<file path="src/rtl/fifo_write_port_if.sv">
// Producer-side valid/ready handshake into the FIFO write port.
interface fifo_write_port_if #(
  parameter int unsigned DATA_WIDTH = 8
);

  logic                  w_valid_in;
  logic [DATA_WIDTH-1:0] w_data_in;
  logic                  w_ready_out;

  // Producer drives valid/data and observes ready.
  modport master (
    output w_valid_in,
    output w_data_in,
    input  w_ready_out
  );

  // The write port consumes valid/data and publishes ready.
  modport slave (
    input  w_valid_in,
    input  w_data_in,
    output w_ready_out
  );

endinterface : fifo_write_port_if

</file>
<file path="src/rtl/fifo_write_port.sv">
// Write-domain half of the asynchronous CDC FIFO: accepts producer words,
// drives the dual-clock memory write port, keeps binary/Gray write pointers,
// synchronises the read Gray pointer and derives full/level/overflow.
module fifo_write_port #(
  parameter int unsigned ADDR_WIDTH         = 3,
  parameter int unsigned DATA_WIDTH         = 8,
  parameter int unsigned SYNC_STAGES        = 2,
  parameter int unsigned ALMOST_FULL_THRESH = 6
) (
  input  logic                  w_clk_in,
  input  logic                  w_reset_in,
  fifo_write_port_if.slave      wr_if,
  input  logic [ADDR_WIDTH:0]   r_ptr_gray_in,
  input  logic                  clear_overflow_in,
  output logic                  mem_we_out,
  output logic [ADDR_WIDTH-1:0] mem_addr_out,
  output logic [DATA_WIDTH-1:0] mem_data_out,
  output logic [ADDR_WIDTH-1:0] w_ptr_out,
  output logic [ADDR_WIDTH:0]   w_ptr_gray_out,
  output logic                  full_out,
  output logic                  almost_full_out,
  output logic [ADDR_WIDTH:0]   level_out,
  output logic                  overflow_out
);

  localparam int unsigned PTR_W = ADDR_WIDTH + 1;

  // Elaboration-time parameter sanity checks.
  generate
    if (ADDR_WIDTH < 2) begin : g_bad_addr_width
      $error("fifo_write_port: ADDR_WIDTH must be >= 2");
    end
    if (SYNC_STAGES < 2) begin : g_bad_sync_stages
      $error("fifo_write_port: SYNC_STAGES must be >= 2");
    end
    if ((ALMOST_FULL_THRESH < 1) || (ALMOST_FULL_THRESH > (1 << ADDR_WIDTH))) begin : g_bad_thresh
      $error("fifo_write_port: ALMOST_FULL_THRESH out of range");
    end
  endgenerate

  logic [PTR_W-1:0] w_bin;
  logic [PTR_W-1:0] w_gray;
  logic [PTR_W-1:0] next_bin;
  logic [PTR_W-1:0] next_gray;
  logic [PTR_W-1:0] sync_q [SYNC_STAGES];
  logic [PTR_W-1:0] rq_gray;
  logic [PTR_W-1:0] rq_bin;
  logic [PTR_W-1:0] full_pattern;
  logic             overflow;
  logic             accept;
  logic             overflow_set;

  // Synchronised read pointer is the last stage of the chain.
  assign rq_gray = sync_q[SYNC_STAGES-1];

  // Gray-to-binary decode: each binary bit is the XOR of all Gray bits at and above it.
  always_comb begin
    rq_bin = '0;
    for (int i = 0; i < int'(PTR_W); i++) begin
      rq_bin[i] = ^(rq_gray >> i);
    end
  end

  // Full when the write pointer has lapped the synchronised read pointer once.
  always_comb begin
    full_pattern = {~rq_gray[ADDR_WIDTH -: 2], rq_gray[ADDR_WIDTH-2:0]};
    full_out     = (w_gray == full_pattern);
  end

  // Occupancy and almost-full, pessimistic because rq_bin lags the reader.
  always_comb begin
    level_out       = w_bin - rq_bin;
    almost_full_out = (level_out >= PTR_W'(ALMOST_FULL_THRESH));
  end

  // Handshake decode; reset suppresses any write in flight.
  always_comb begin
    accept       = wr_if.w_valid_in & ~full_out & ~w_reset_in;
    overflow_set = wr_if.w_valid_in & full_out;
    next_bin     = w_bin + PTR_W'(1);
    next_gray    = next_bin ^ (next_bin >> 1);
  end

  // Memory write port is driven straight from the handshake and pointer.
  always_comb begin
    mem_we_out        = accept;
    mem_addr_out      = w_bin[ADDR_WIDTH-1:0];
    mem_data_out      = wr_if.w_data_in;
    wr_if.w_ready_out = ~full_out;
  end

  // Pointer outputs come directly from the pointer registers.
  always_comb begin
    w_ptr_out      = w_bin[ADDR_WIDTH-1:0];
    w_ptr_gray_out = w_gray;
    overflow_out   = overflow;
  end

  // Binary and Gray write pointers advance together on each accepted word.
  always_ff @(posedge w_clk_in or posedge w_reset_in) begin
    if (w_reset_in) begin
      w_bin  <= '0;
      w_gray <= '0;
    end else if (accept) begin
      w_bin  <= next_bin;
      w_gray <= next_gray;
    end
  end

  // Multi-flop synchroniser bringing the read Gray pointer into this domain.
  always_ff @(posedge w_clk_in or posedge w_reset_in) begin
    if (w_reset_in) begin
      for (int i = 0; i < int'(SYNC_STAGES); i++) begin
        sync_q[i] <= '0;
      end
    end else begin
      sync_q[0] <= r_ptr_gray_in;
      for (int i = 1; i < int'(SYNC_STAGES); i++) begin
        sync_q[i] <= sync_q[i-1];
      end
    end
  end

  // Sticky overflow; a fresh overflow beats a same-cycle clear.
  always_ff @(posedge w_clk_in or posedge w_reset_in) begin
    if (w_reset_in) begin
      overflow <= 1'b0;
    end else if (overflow_set) begin
      overflow <= 1'b1;
    end else if (clear_overflow_in) begin
      overflow <= 1'b0;
    end
  end

endmodule : fifo_write_port

</file>
<file path="src/flat_wrapper.sv">
// flat-port wrapper written by rule: the top's interface ports become plain ports
module fifo_write_port_flat 
#(
  parameter int unsigned ADDR_WIDTH         = 3,
  parameter int unsigned DATA_WIDTH         = 8,
  parameter int unsigned SYNC_STAGES        = 2,
  parameter int unsigned ALMOST_FULL_THRESH = 6
)
  (w_clk_in, w_reset_in, r_ptr_gray_in, clear_overflow_in, mem_we_out, mem_addr_out, mem_data_out, w_ptr_out, w_ptr_gray_out, full_out, almost_full_out, level_out, overflow_out, wr_if_w_valid_in, wr_if_w_data_in, wr_if_w_ready_out);
  fifo_write_port_if #(.DATA_WIDTH(DATA_WIDTH)) wr_if_i ();
  input  logic w_clk_in;
  input  logic w_reset_in;
  input  logic [ADDR_WIDTH:0] r_ptr_gray_in;
  input  logic clear_overflow_in;
  output logic mem_we_out;
  output logic [ADDR_WIDTH-1:0] mem_addr_out;
  output logic [DATA_WIDTH-1:0] mem_data_out;
  output logic [ADDR_WIDTH-1:0] w_ptr_out;
  output logic [ADDR_WIDTH:0] w_ptr_gray_out;
  output logic full_out;
  output logic almost_full_out;
  output logic [ADDR_WIDTH:0] level_out;
  output logic overflow_out;
  input wire logic [$bits(wr_if_i.w_valid_in)-1:0] wr_if_w_valid_in;
  input wire logic [$bits(wr_if_i.w_data_in)-1:0] wr_if_w_data_in;
  output wire logic [$bits(wr_if_i.w_ready_out)-1:0] wr_if_w_ready_out;
  assign wr_if_i.w_valid_in = wr_if_w_valid_in;
  assign wr_if_i.w_data_in = wr_if_w_data_in;
  assign wr_if_w_ready_out = wr_if_i.w_ready_out;
  fifo_write_port #(.ADDR_WIDTH(ADDR_WIDTH), .DATA_WIDTH(DATA_WIDTH), .SYNC_STAGES(SYNC_STAGES), .ALMOST_FULL_THRESH(ALMOST_FULL_THRESH)) u_core (.w_clk_in(w_clk_in), .w_reset_in(w_reset_in), .wr_if(wr_if_i), .r_ptr_gray_in(r_ptr_gray_in), .clear_overflow_in(clear_overflow_in), .mem_we_out(mem_we_out), .mem_addr_out(mem_addr_out), .mem_data_out(mem_data_out), .w_ptr_out(w_ptr_out), .w_ptr_gray_out(w_ptr_gray_out), .full_out(full_out), .almost_full_out(almost_full_out), .level_out(level_out), .overflow_out(overflow_out));
endmodule
</file>
<file path="config.mk">
export PLATFORM = ihp-sg13g2
export DESIGN_NAME = fifo_write_port_flat
export DESIGN_NICKNAME = d
export VERILOG_FILES = /design/src/rtl/fifo_write_port_if.sv /design/src/rtl/fifo_write_port.sv /design/src/flat_wrapper.sv
export SDC_FILE = /design/constraint.sdc
export NUM_CORES = 1
export LEC_CHECK = 0
export BUFFER_PORTS_ARGS = -buffer_cell sg13g2_buf_2
export CAP_MARGIN = 5
export CORE_AREA = 18 18 81 84
export DETAILED_ROUTE_END_ITERATION = 8
export DIE_AREA = 0 0 99 102
export PLACE_DENSITY = 0.74
export SLEW_MARGIN = 40
export SYNTH_ARGS = -nofsm -noshare
export SYNTH_HDL_FRONTEND = slang
export SYNTH_SLANG_ARGS = --single-unit
</file>
<file path="constraint.sdc">
create_clock -name w_clk_in -period 1.8 [get_ports w_clk_in]
set_input_delay 0.09 -clock w_clk_in [delete_from_list [all_inputs] [get_ports w_clk_in]]
set_output_delay 0.09 -clock w_clk_in [all_outputs]
set_load 0.01 [all_outputs]
</file>
==> metrics.csv, run 1 <==
metric,value,unit
status,"complete, no violations",
drt_wl_total,2940,um
crit_path_max_fanout,5,
die_x,99,um
startpoint_type,register,
antenna_found_initial,0,
nets,150,
io_pins,43,
drv_slew,0,
finalClockSkew,0.00837,ns
yosysWarnings,1,
gp_congestion,0.531,
slew_headroom,90.0,%
end_kind,primary output,
synth.top_cell.area_share,45.1,%
yosysTopAreaCell,dfrbpq_1,
arrival,1.40,ns
grt_use_total,4.35,%
diodes,0,
crit_slowest_cell,dfrbpq_1,
worstPathRequired,1.71,ns
num_rows,17,
core-area,4010,um2
max_freq,673,MHz
dr.pass1.iters,4,
worst_pin_slew,0.250,ns
route.metal3.wl,1230,um
path_cells,xnor2_1 -> xor2_1 -> o21ai_1 -> o21ai_1 -> nand4_1 -> buf_2,
avgSynthCellArea,16.7,um2
start_util,43.3,%
min_from,wr_if_w_valid_in,
post-cts-setup-buffers,0,
setup_ws,0.313,ns
drt-initial-drc-count,31,
post-route-min-period,1.49,ns
timing.hold.ws,0.0987,ns
post-route-drc-count,0,
wl_per_cell,22.3,um
synth_top_flop_cell,dfrbpq_1,
rsz0062_at_grt,false,
min_period_over_period,82.6,%
grt_pass1_vias,775,
synth_area_leaders,"dfrbpq_1, xnor2_1, buf_1",
drive_above_1_share,28.0,%
drt-vias-per-instance,5.40,
cap_violations,0,
crit_path_max_incr_delay,0.25,ns
finalSetupTns,0,ns
cts_tree,done,
clock-sinks,16,
antenna_left,0,
htree_levels,2,
hp-class,in2reg,
whs_path_depth,3,
io_buffers,26,
synth_nets,120,
drv_fanout,0,
metal4_length,77,um
p_leak,0.135,uW
syn2layout_area_growth,14.9,%
seq_area_frac_synth,45.1,%
worstSetupStartpoint,u_core.rq_gray[2],
reg2reg_depth,6,
utilization,49.8,%
vias,713,
die_h,102,um
dp_slack,0.500,ns
die-area,10100,um2
synthTopCellsByCount,"dfrbpq_1, xnor2_1, buf_1, nor2_1",
path_common_cell,o21ai_1,
dp_hpwl,2370,um
path_clk_slew,0.05,ns
cts_buffers,5,
clk_latency,0.18,ns
taps,0,
fillers,244,
grt_max_degree,9,
critical_path_class,reg2out,
ys_ff_latch,16,
ys_types,26,
mappedNetlistArea,1740,um2
synth_cells,104,
hold_viol,0,
cts-root-buf,buf_2,
grt_first_pass_wirelength,4720,um
rr_startpoint,u_core.w_bin[3],
peakVddDrop,5.16,mV
clockBufferDepth,2,
overflow,0,
setup_viol,0,
power_per_cell_area,723,nW/um2
drt-metal2-wl,1630,um
-- kinds of logic (layout without fill, tap and decap cells) --
family,after synthesis,count (layout),synth area share [%]
simple gates,30,30,16.6
buf+inv,22,50,10.6
xor+xnor,20,20,16.7
flops,16,16,45.1
compound gates,12,12,6.47
mux,4,4,4.49
-- cell usage in the layout (no fill, tap or decap), types with 3 or more instances in the layout --
cell type | synthesis | final
dlygate4sd3_1 | 0 | 4
nor2_1 | 7 | 7
nor2b_1 | 5 | 5
nand2b_1 | 4 | 4
dfrbpq_1 | 16 | 16
xor2_1 | 4 | 4
xnor2_1 | 16 | 16
inv_1 | 6 | 6
buf_2 | 2 | 31
o21ai_1 | 6 | 6
a21oi_1 | 4 | 4
buf_1 | 12 | 9
mux2_2 | 3 | 3
-- path summary, 6_finish.rpt --
| path | slack (ns) | to |
|---|---|---|
| setup / recovery | 0.31 | almost_full_out |
| hold / removal | 0.1 | u_core.overflow_out |
| setup reg to reg | 0.51 | u_core.w_bin[3] |
| hold reg to reg | 0.20 | u_core.rq_gray[0] |
| max in group asynchronous | 1.13 | u_core.rq_gray[0] |
| min in group asynchronous | 0.22 | u_core.w_ptr_gray_out[1] |
-- metrics by stage --
| step | std cells | area, um2 | total power, uW |
|---|---|---|---|
| floorplan | 104 | 1740 | 1090 |
| global placement | 123 | 1890 | 1320 |
| detailed placement | 123 | 1890 | 1330 |
| CTS | 132 | 2000 | 1470 |
| global route | 132 | 2000 | 1540 |
| finish | 132 | 2000 | 1440 |
-- report_power, final --
group          switching, uW  internal, uW
Combinational            315           335
Sequential              69.5           597
Clock                   71.5          54.8
-- worst max-delay path, delay by kind of cell (launching register included) --
kind                   cells  cell delay (ns)
AO/OA/AOI/OAI              2             0.27
XOR/XNOR                   2             0.46
buffers and inverters      1             0.11
flip-flops                 1             0.25
AND/OR/NAND/NOR            1             0.13
-- layer usage --
layer	up-vias	share of wire, %	track usage (%)
Metal3	16	42	6.69
Metal5	-	0	0
Metal4	0	2.6	0.0940
Metal1	400	-	-
Metal2	297	56	11.0
-- state kept, by name, summed over array words and instances (netlist names) --
name                   count
u_core.w_bin               4
u_core.rq_gray             4
u_core.sync_q              4
u_core.w_ptr_gray_out      3
u_core.overflow_out        1
-- what timing repair did --
action / CTS / global route
hold buffers: 4 / 0
endpoints found under the hold margin: 4 / 0
resized for setup: 0 / 0
endpoints found under the setup margin: 0 / 0
-- area by class of cell --
cell class	count	area (um2)	share of cell area (%)
sequential	16	784	39.2
clock buffer	5	45.4	2.27
multi-input combinational	66	769	38.5
inverter	6	32.7	1.63
timing repair buffer	39	367	18.3
No activity file was read; power rests on OpenSTA's default activity.
==> inputs of run 2 (changes only) <==
- ABC_AREA: not set -> 1
- PLACE_DENSITY: 0.74 -> 0.68
- clock period: 1.8 -> 1.5 ns (I/O delays scaled with it)
==> run 2 against run 1 <==
Combinational power shrank 6.3%. Area after synthesis shrank 13%. Setup slack lost 0.14 ns. Routed wire length shrank 13%. Clock power grew 18%. Via count shrank 8.8%. Worst hold slack lost 0.063 ns. Largest power group unchanged. Highest routed layer unchanged.
==> metrics.csv, run 2 <==
metric,value,unit,change
wl_per_cell,19.9,um,was 22.3 um
end_kind,primary output,,unchanged
drv_slew,0,,unchanged
dp_hpwl,2030,um,was 2370 um
drv_fanout,0,,unchanged
ys_types,15,,was 26
setup_viol,0,,unchanged
path_clk_slew,0.05,ns,about the same
startpoint_type,register,,unchanged
drt-initial-drc-count,35,,was 31
clk_latency,0.18,ns,about the same
cap_violations,0,,unchanged
avgSynthCellArea,15.3,um2,was 16.7 um2
grt_use_total,3.72,%,was 4.35%
synth_cells,99,,was 104
grt_pass1_vias,647,,was 775
synthSimpleGateAreaFrac,22.5,%,was 16.6%
antenna_left,0,,unchanged
arrival,1.25,ns,was 1.40 ns
grt_first_pass_wirelength,3920,um,was 4720 um
drive_above_1_share,30.5,%,was 28.0%
hold_viol,0,,unchanged
final_cell_mix,"buf_2, nand2_1, dfrbpq_1",,"was buf_2, xnor2_1, dfrbpq_1"
grt_max_degree,9,,unchanged
cts_tree,done,,unchanged
post-route-drc-count,0,,unchanged
yosysTopAreaCell,dfrbpq_1,,unchanged
multiInputGateArea,579,um2,was 769 um2
start_util,37.8,%,was 43.3%
slew_headroom,92.4,%,was 90.0%
antenna_found_initial,0,,unchanged
dr.pass1.iters,4,,unchanged
power_per_cell_area,852,nW/um2,was 723 nW/um2
clock-sinks,16,,unchanged
synth.most_common_cell,nand2_1,,
diodes,0,,unchanged
crit_path_max_incr_delay,0.23,ns,was 0.25 ns
final_area,1820,um2,was 2000 um2
timing.hold.ws,0.0354,ns,was 0.0987 ns
path_cells,xor2_1 -> nand2_2 -> nand3_1 -> nand3_1 -> nand2_2 -> nand3_1 -> nand2_1 -> nand2_2 -> nand2_2 -> nand2_1 -> buf_2,,was xnor2_1 -> xor2_1 -> o21ai_1 -> o21ai_1 -> nand4_1 -> buf_2
path_common_cell,nand2_2,,was o21ai_1
synth_xor_area_share,11.5,%,was 16.7%
layout_commonest_cell,buf_2,,unchanged
drt-vias-per-instance,5.08,,was 5.40
hp-class,in2reg,,unchanged
setup_ws,0.172,ns,was 0.313 ns
synth_nets,115,,was 120
status,"complete, no violations",,unchanged
syn2layout_area_growth,20.0,%,was 14.9%
vias,650,,was 713
num_rows,17,,unchanged
dp_slack,0.296,ns,was 0.500 ns
clockBufferDepth,2,,unchanged
dpl_cell_area,1690,um2,was 1890 um2
busiest_layer,Metal2,,unchanged
synth_mux_area_share,0,%,was 4.49%
synth_compound_area_share,4.19,%,was 6.47%
die_h,102,um,unchanged
synth_comb_area_leader,simple AND/OR/NAND/NOR gates,,was XOR/XNOR gates
worst_pin_slew,0.190,ns,was 0.250 ns
grtUsagemetal2,8.74,%,was 11.0%
fillers,265,,was 244
utilization,45.4,%,was 49.8%
worstPathRequired,1.42,ns,was 1.71 ns
synth_top_flop_cell,dfrbpq_1,,unchanged
post-route-min-period,1.33,ns,
peakVddDrop,7.13,mV,was 5.16 mV
finalClockSkew,0.00489,ns,was 0.00837 ns
synth.top_cell.area_share,51.7,%,was 45.1%
mappedNetlistArea,1520,um2,was 1740 um2
seq_area_frac_synth,51.7,%,was 45.1%
taps,0,,unchanged
cts-root-buf,buf_2,,unchanged
htree_levels,2,,unchanged
p_leak,0.144,uW,was 0.135 uW
max_freq,753,MHz,
drt_wl_total,2550,um,was 2940 um
crit_path_max_fanout,4,,was 5
min_period_over_period,88.5,%,
gp_congestion,0.535,,was 0.531
synth_area_leaders,"dfrbpq_1, nand2_1, xnor2_1",,"was dfrbpq_1, xnor2_1, buf_1"
io_pins,43,,unchanged
use_metal3,6.32,%,was 6.69%
core-area,4010,um2,unchanged
overflow,0,,unchanged
io_buffers,26,,unchanged
synthTopCellsByCount,"nand2_1, dfrbpq_1, inv_1, buf_1",,"was dfrbpq_1, xnor2_1, buf_1, nor2_1"
ys_ff_latch,16,,unchanged
die-area,10100,um2,unchanged
crit_slowest_cell,dfrbpq_1,,unchanged
rrSetupSlack,0.32,ns,was 0.51 ns
critical_path_class,reg2out,,unchanged
register_area,786,um2,was 784 um2
cts_buffers,5,,unchanged
nets,146,,was 150
die_x,99,um,unchanged
yosysWarnings,1,,unchanged
grtUsagemetal4,0.0470,%,was 0.0940%
==> run 2: cells by family after synthesis <==
logic type,after synthesis
flops,16
xor+xnor,12
compound gates,7
buf+inv,24
simple gates,40
==> run 2: per-layer routing <==
| metal | up-vias | routed length, um | part of all wire [%] |
|---|---|---|---|
| Metal4 | 0 | 21 | 0.82 |
| Metal3 | 9 | 1200 | 47 |
| Metal1 | 365 | - | - |
| Metal5 | - | 0 | 0 |
| Metal2 | 276 | 1330 | 52 |
==> run 2: final timing paths <==
kind / end / from / cells past startpoint
min reg2reg: u_core.rq_gray[2] / u_core.sync_q[6] / 0
max: almost_full_out / u_core.rq_gray[2] / 11
max in group asynchronous: u_core.w_ptr_gray_out[2] / w_reset_in / 3
min: u_core.overflow_out / clear_overflow_in / 2
max reg2reg: u_core.w_ptr_gray_out[1] / u_core.w_bin[3] / 6
min in group asynchronous: u_core.rq_gray[3] / w_reset_in / 2
==> run 2: power breakdown <==
group | switching [uW] | internal [uW]
Sequential | 82.4 | 709
Combinational | 313 | 297
Clock | 83.1 | 65.6
Total | 478 | 1070
==> run 2: cell type report <==
cell class,instances,share of cell area [%]
timing repair buffer,36,18.9
sequential,16,43.2
clock buffer,5,2.49
inverter,12,3.59
multi-input combinational,59,31.8
==> run 2: timing repair <==
item	in CTS	in global routing
hold buffers	4	0
setup buffers	0	3
resized for setup	0	1
endpoints found under the setup margin	0	2
hold endpoints to repair	4	0
==> run 2: through the flow <==
step	power, uW	cells	setup TNS [ns]
after CTS	1570	125	0
after detailed placement	1410	116	0
final	1550	128	0
after floorplan	1160	99	0
after global routing	1660	128	-0.0124
after global placement	1400	116	0
==> run 2: worst max-delay path: cells and delay by family, from the launching register on <==
| kind | cells | cell delay, ns |
|---|---|---|
| simple gates | 9 | 0.62 |
| flops | 1 | 0.23 |
| xor+xnor | 1 | 0.15 |
| buf+inv | 1 | 0.08 |
==> inputs of run 3 (changes only) <==
- CELL_PAD_IN_SITES_DETAIL_PLACEMENT: not set -> 1
- CELL_PAD_IN_SITES_GLOBAL_PLACEMENT: not set -> 1
- CORE_AREA: 18 18 81 84 -> not set
- CORE_UTILIZATION: not set -> 35
- DIE_AREA: 0 0 99 102 -> not set
- PLACE_DENSITY: 0.68 -> not set
- PLACE_DENSITY_LB_ADDON: not set -> 0.1
==> run 3 against run 2 <==
Clock-buffer cell count did not move. Final cell count shrank 0.78%. Worst hold slack worse by 0.0054 ns. Combinational power fell by 0.8%. Sequential share of layout area is 0.19 points higher. Final area is 0.20% lower. Critical endpoint unchanged.
==> metrics.csv, run 3 (synthesis results as in run 2) <==
metric,value,unit,change
clock-sinks,16,,unchanged
arrival,1.27,ns,was 1.25 ns
drv_slew,0,,unchanged
num_rows,17,,unchanged
post-route-min-period,1.34,ns,was 1.33 ns
crit_family,simple AND/OR/NAND/NOR gates,,unchanged
antenna_left,0,,unchanged
io_buffers,26,,unchanged
crit_path_max_fanout,4,,unchanged
die_x,101,um,was 99 um
io_pins,43,,unchanged
path_cells,xor2_1 -> nand2_2 -> nand3_1 -> nand3_1 -> nand2_2 -> nand3_1 -> nand2_1 -> nand2_2 -> nand2_2 -> nand2_1 -> buf_2,,unchanged
dr.pass1.iters,2,,was 4
drv_fanout,0,,unchanged
cts_tree,done,,unchanged
setup_viol,0,,unchanged
grt_use_total,4.45,%,was 3.72%
path_clk_slew,0.05,ns,about the same
rsz0062_at_grt,true,,
grt_pass1_vias,742,,was 647
path_buf_inv,1,,unchanged
peakVddDrop,7.18,mV,was 7.13 mV
worst_pin_slew,0.208,ns,was 0.190 ns
clk_latency,0.18,ns,about the same
wl_per_cell,22.7,um,was 19.9 um
drt_wl_total,2880,um,was 2550 um
hold_viol,0,,unchanged
utilization,43.3,%,was 45.4%
path_common_cell,nand2_2,,unchanged
overflow,0,,unchanged
slew_headroom,91.7,%,was 92.4%
power_per_cell_area,852,nW/um2,about the same
cts-root-buf,buf_2,,unchanged
cts_buffers,5,,unchanged
rrSetupSlack,0.32,ns,about the same
grt_max_degree,9,,unchanged
dp_hpwl,2340,um,was 2030 um
drt-vias-per-instance,4.96,,was 5.08
finalClockSkew,0.00366,ns,was 0.00489 ns
status,"complete, no violations",,unchanged
antenna_found_initial,0,,unchanged
startpoint_type,register,,unchanged
gp_congestion,0.474,,was 0.535
drt-initial-drc-count,20,,was 35
nets,145,,was 146
final_area,1820,um2,about the same
p_leak,0.147,uW,was 0.144 uW
hp-class,in2reg,,unchanged
critical_path_class,reg2out,,unchanged
cap_violations,0,,unchanged
dpl_cell_area,1690,um2,unchanged
worstPathRequired,1.42,ns,about the same
diodes,0,,unchanged
die-area,10200,um2,was 10100 um2
max_freq,746,MHz,was 753 MHz
htree_levels,2,,unchanged
drive_above_1_share,32.3,%,was 30.5%
start_util,36.2,%,was 37.8%
clockBufferDepth,2,,unchanged
final_cell_mix,"buf_2, nand2_1, dfrbpq_1",,unchanged
grt_first_pass_wirelength,4700,um,was 3920 um
syn2layout_area_growth,19.7,%,was 20.0%
core-area,4190,um2,was 4010 um2
crit_path_max_incr_delay,0.21,ns,was 0.23 ns
vias,630,,was 650
post-route-drc-count,0,,unchanged
min_period_over_period,89.3,%,was 88.5%
layout_commonest_cell,buf_2,,unchanged
taps,0,,unchanged
end_kind,primary output,,unchanged
crit_slowest_cell,dfrbpq_2,,was dfrbpq_1
die_h,101,um,was 102 um
## run 3: cell types whose count changed in the layout (fill, tap and decap cells not counted), sizes merged
cell  delta
buf      -1
## run 3: power breakdown
part | switching (uW) | internal, uW
clock network | 89.1 | 65.8
registers | 77.5 | 710
logic | 310 | 295
total | 476 | 1070
## run 3: worst reg2reg max path, delay by kind of cell, from the launching register on
family                 cells  stage delay (ns)
buffers and inverters      1             0.16
AND/OR/NAND/NOR            2             0.31
flip-flops                 1             0.25
XOR/XNOR                   2             0.33
## run 3: final timing paths
path                       cells after the start                  endpoint               from
min in group asynchronous                      2  u_core.w_ptr_gray_out[0]         w_reset_in
min reg2reg                                    0         u_core.rq_gray[3]   u_core.sync_q[7]
min                                            2       u_core.overflow_out  clear_overflow_in
max                                           11           almost_full_out  u_core.rq_gray[3]
max in group asynchronous                      3          u_core.sync_q[5]         w_reset_in
max reg2reg                                    5           u_core.w_bin[0]    u_core.w_bin[3]
## run 3: through the flow
step           hold WS, ns  std cells  setup slack (ns)  TNS (ns)  power [uW]
3_3_place_gp         0.150        116             0.244         0        1400
3_5_place_dp         0.150        116             0.219         0        1410
2_1_floorplan        0.107         99             0.454         0        1160
5_1_grt             0.0111        127           -0.0346   -0.0346        1680
6_report            0.0300        127             0.160         0        1550
4_1_cts             0.0211        125            0.0600         0        1580
## run 3: repair_timing
| item | in CTS | in global routing |
|---|---|---|
| endpoints found under the setup margin | 0 | 3 |
| resized for setup | 0 | 3 |
| setup buffers | 0 | 2 |
| hold buffers | 4 | 0 |
| hold endpoints to repair | 4 | 0 |
## run 3: cell type report
cell class | count | area, um2
Clock buffer | 5 | 45.4
Fill cell | 304 | 2380
Inverter | 12 | 65.3
Multi-Input combinational cell | 59 | 579
Sequential cell | 16 | 787
Timing Repair Buffer | 35 | 339
## run 3: per-layer routing
layer	wire length [um]	track usage, %	share of wire [%]
Metal2	1780	12.6	62
Metal3	1070	5.97	37
Metal4	21	0.190	0.73
Metal5	0	0	0
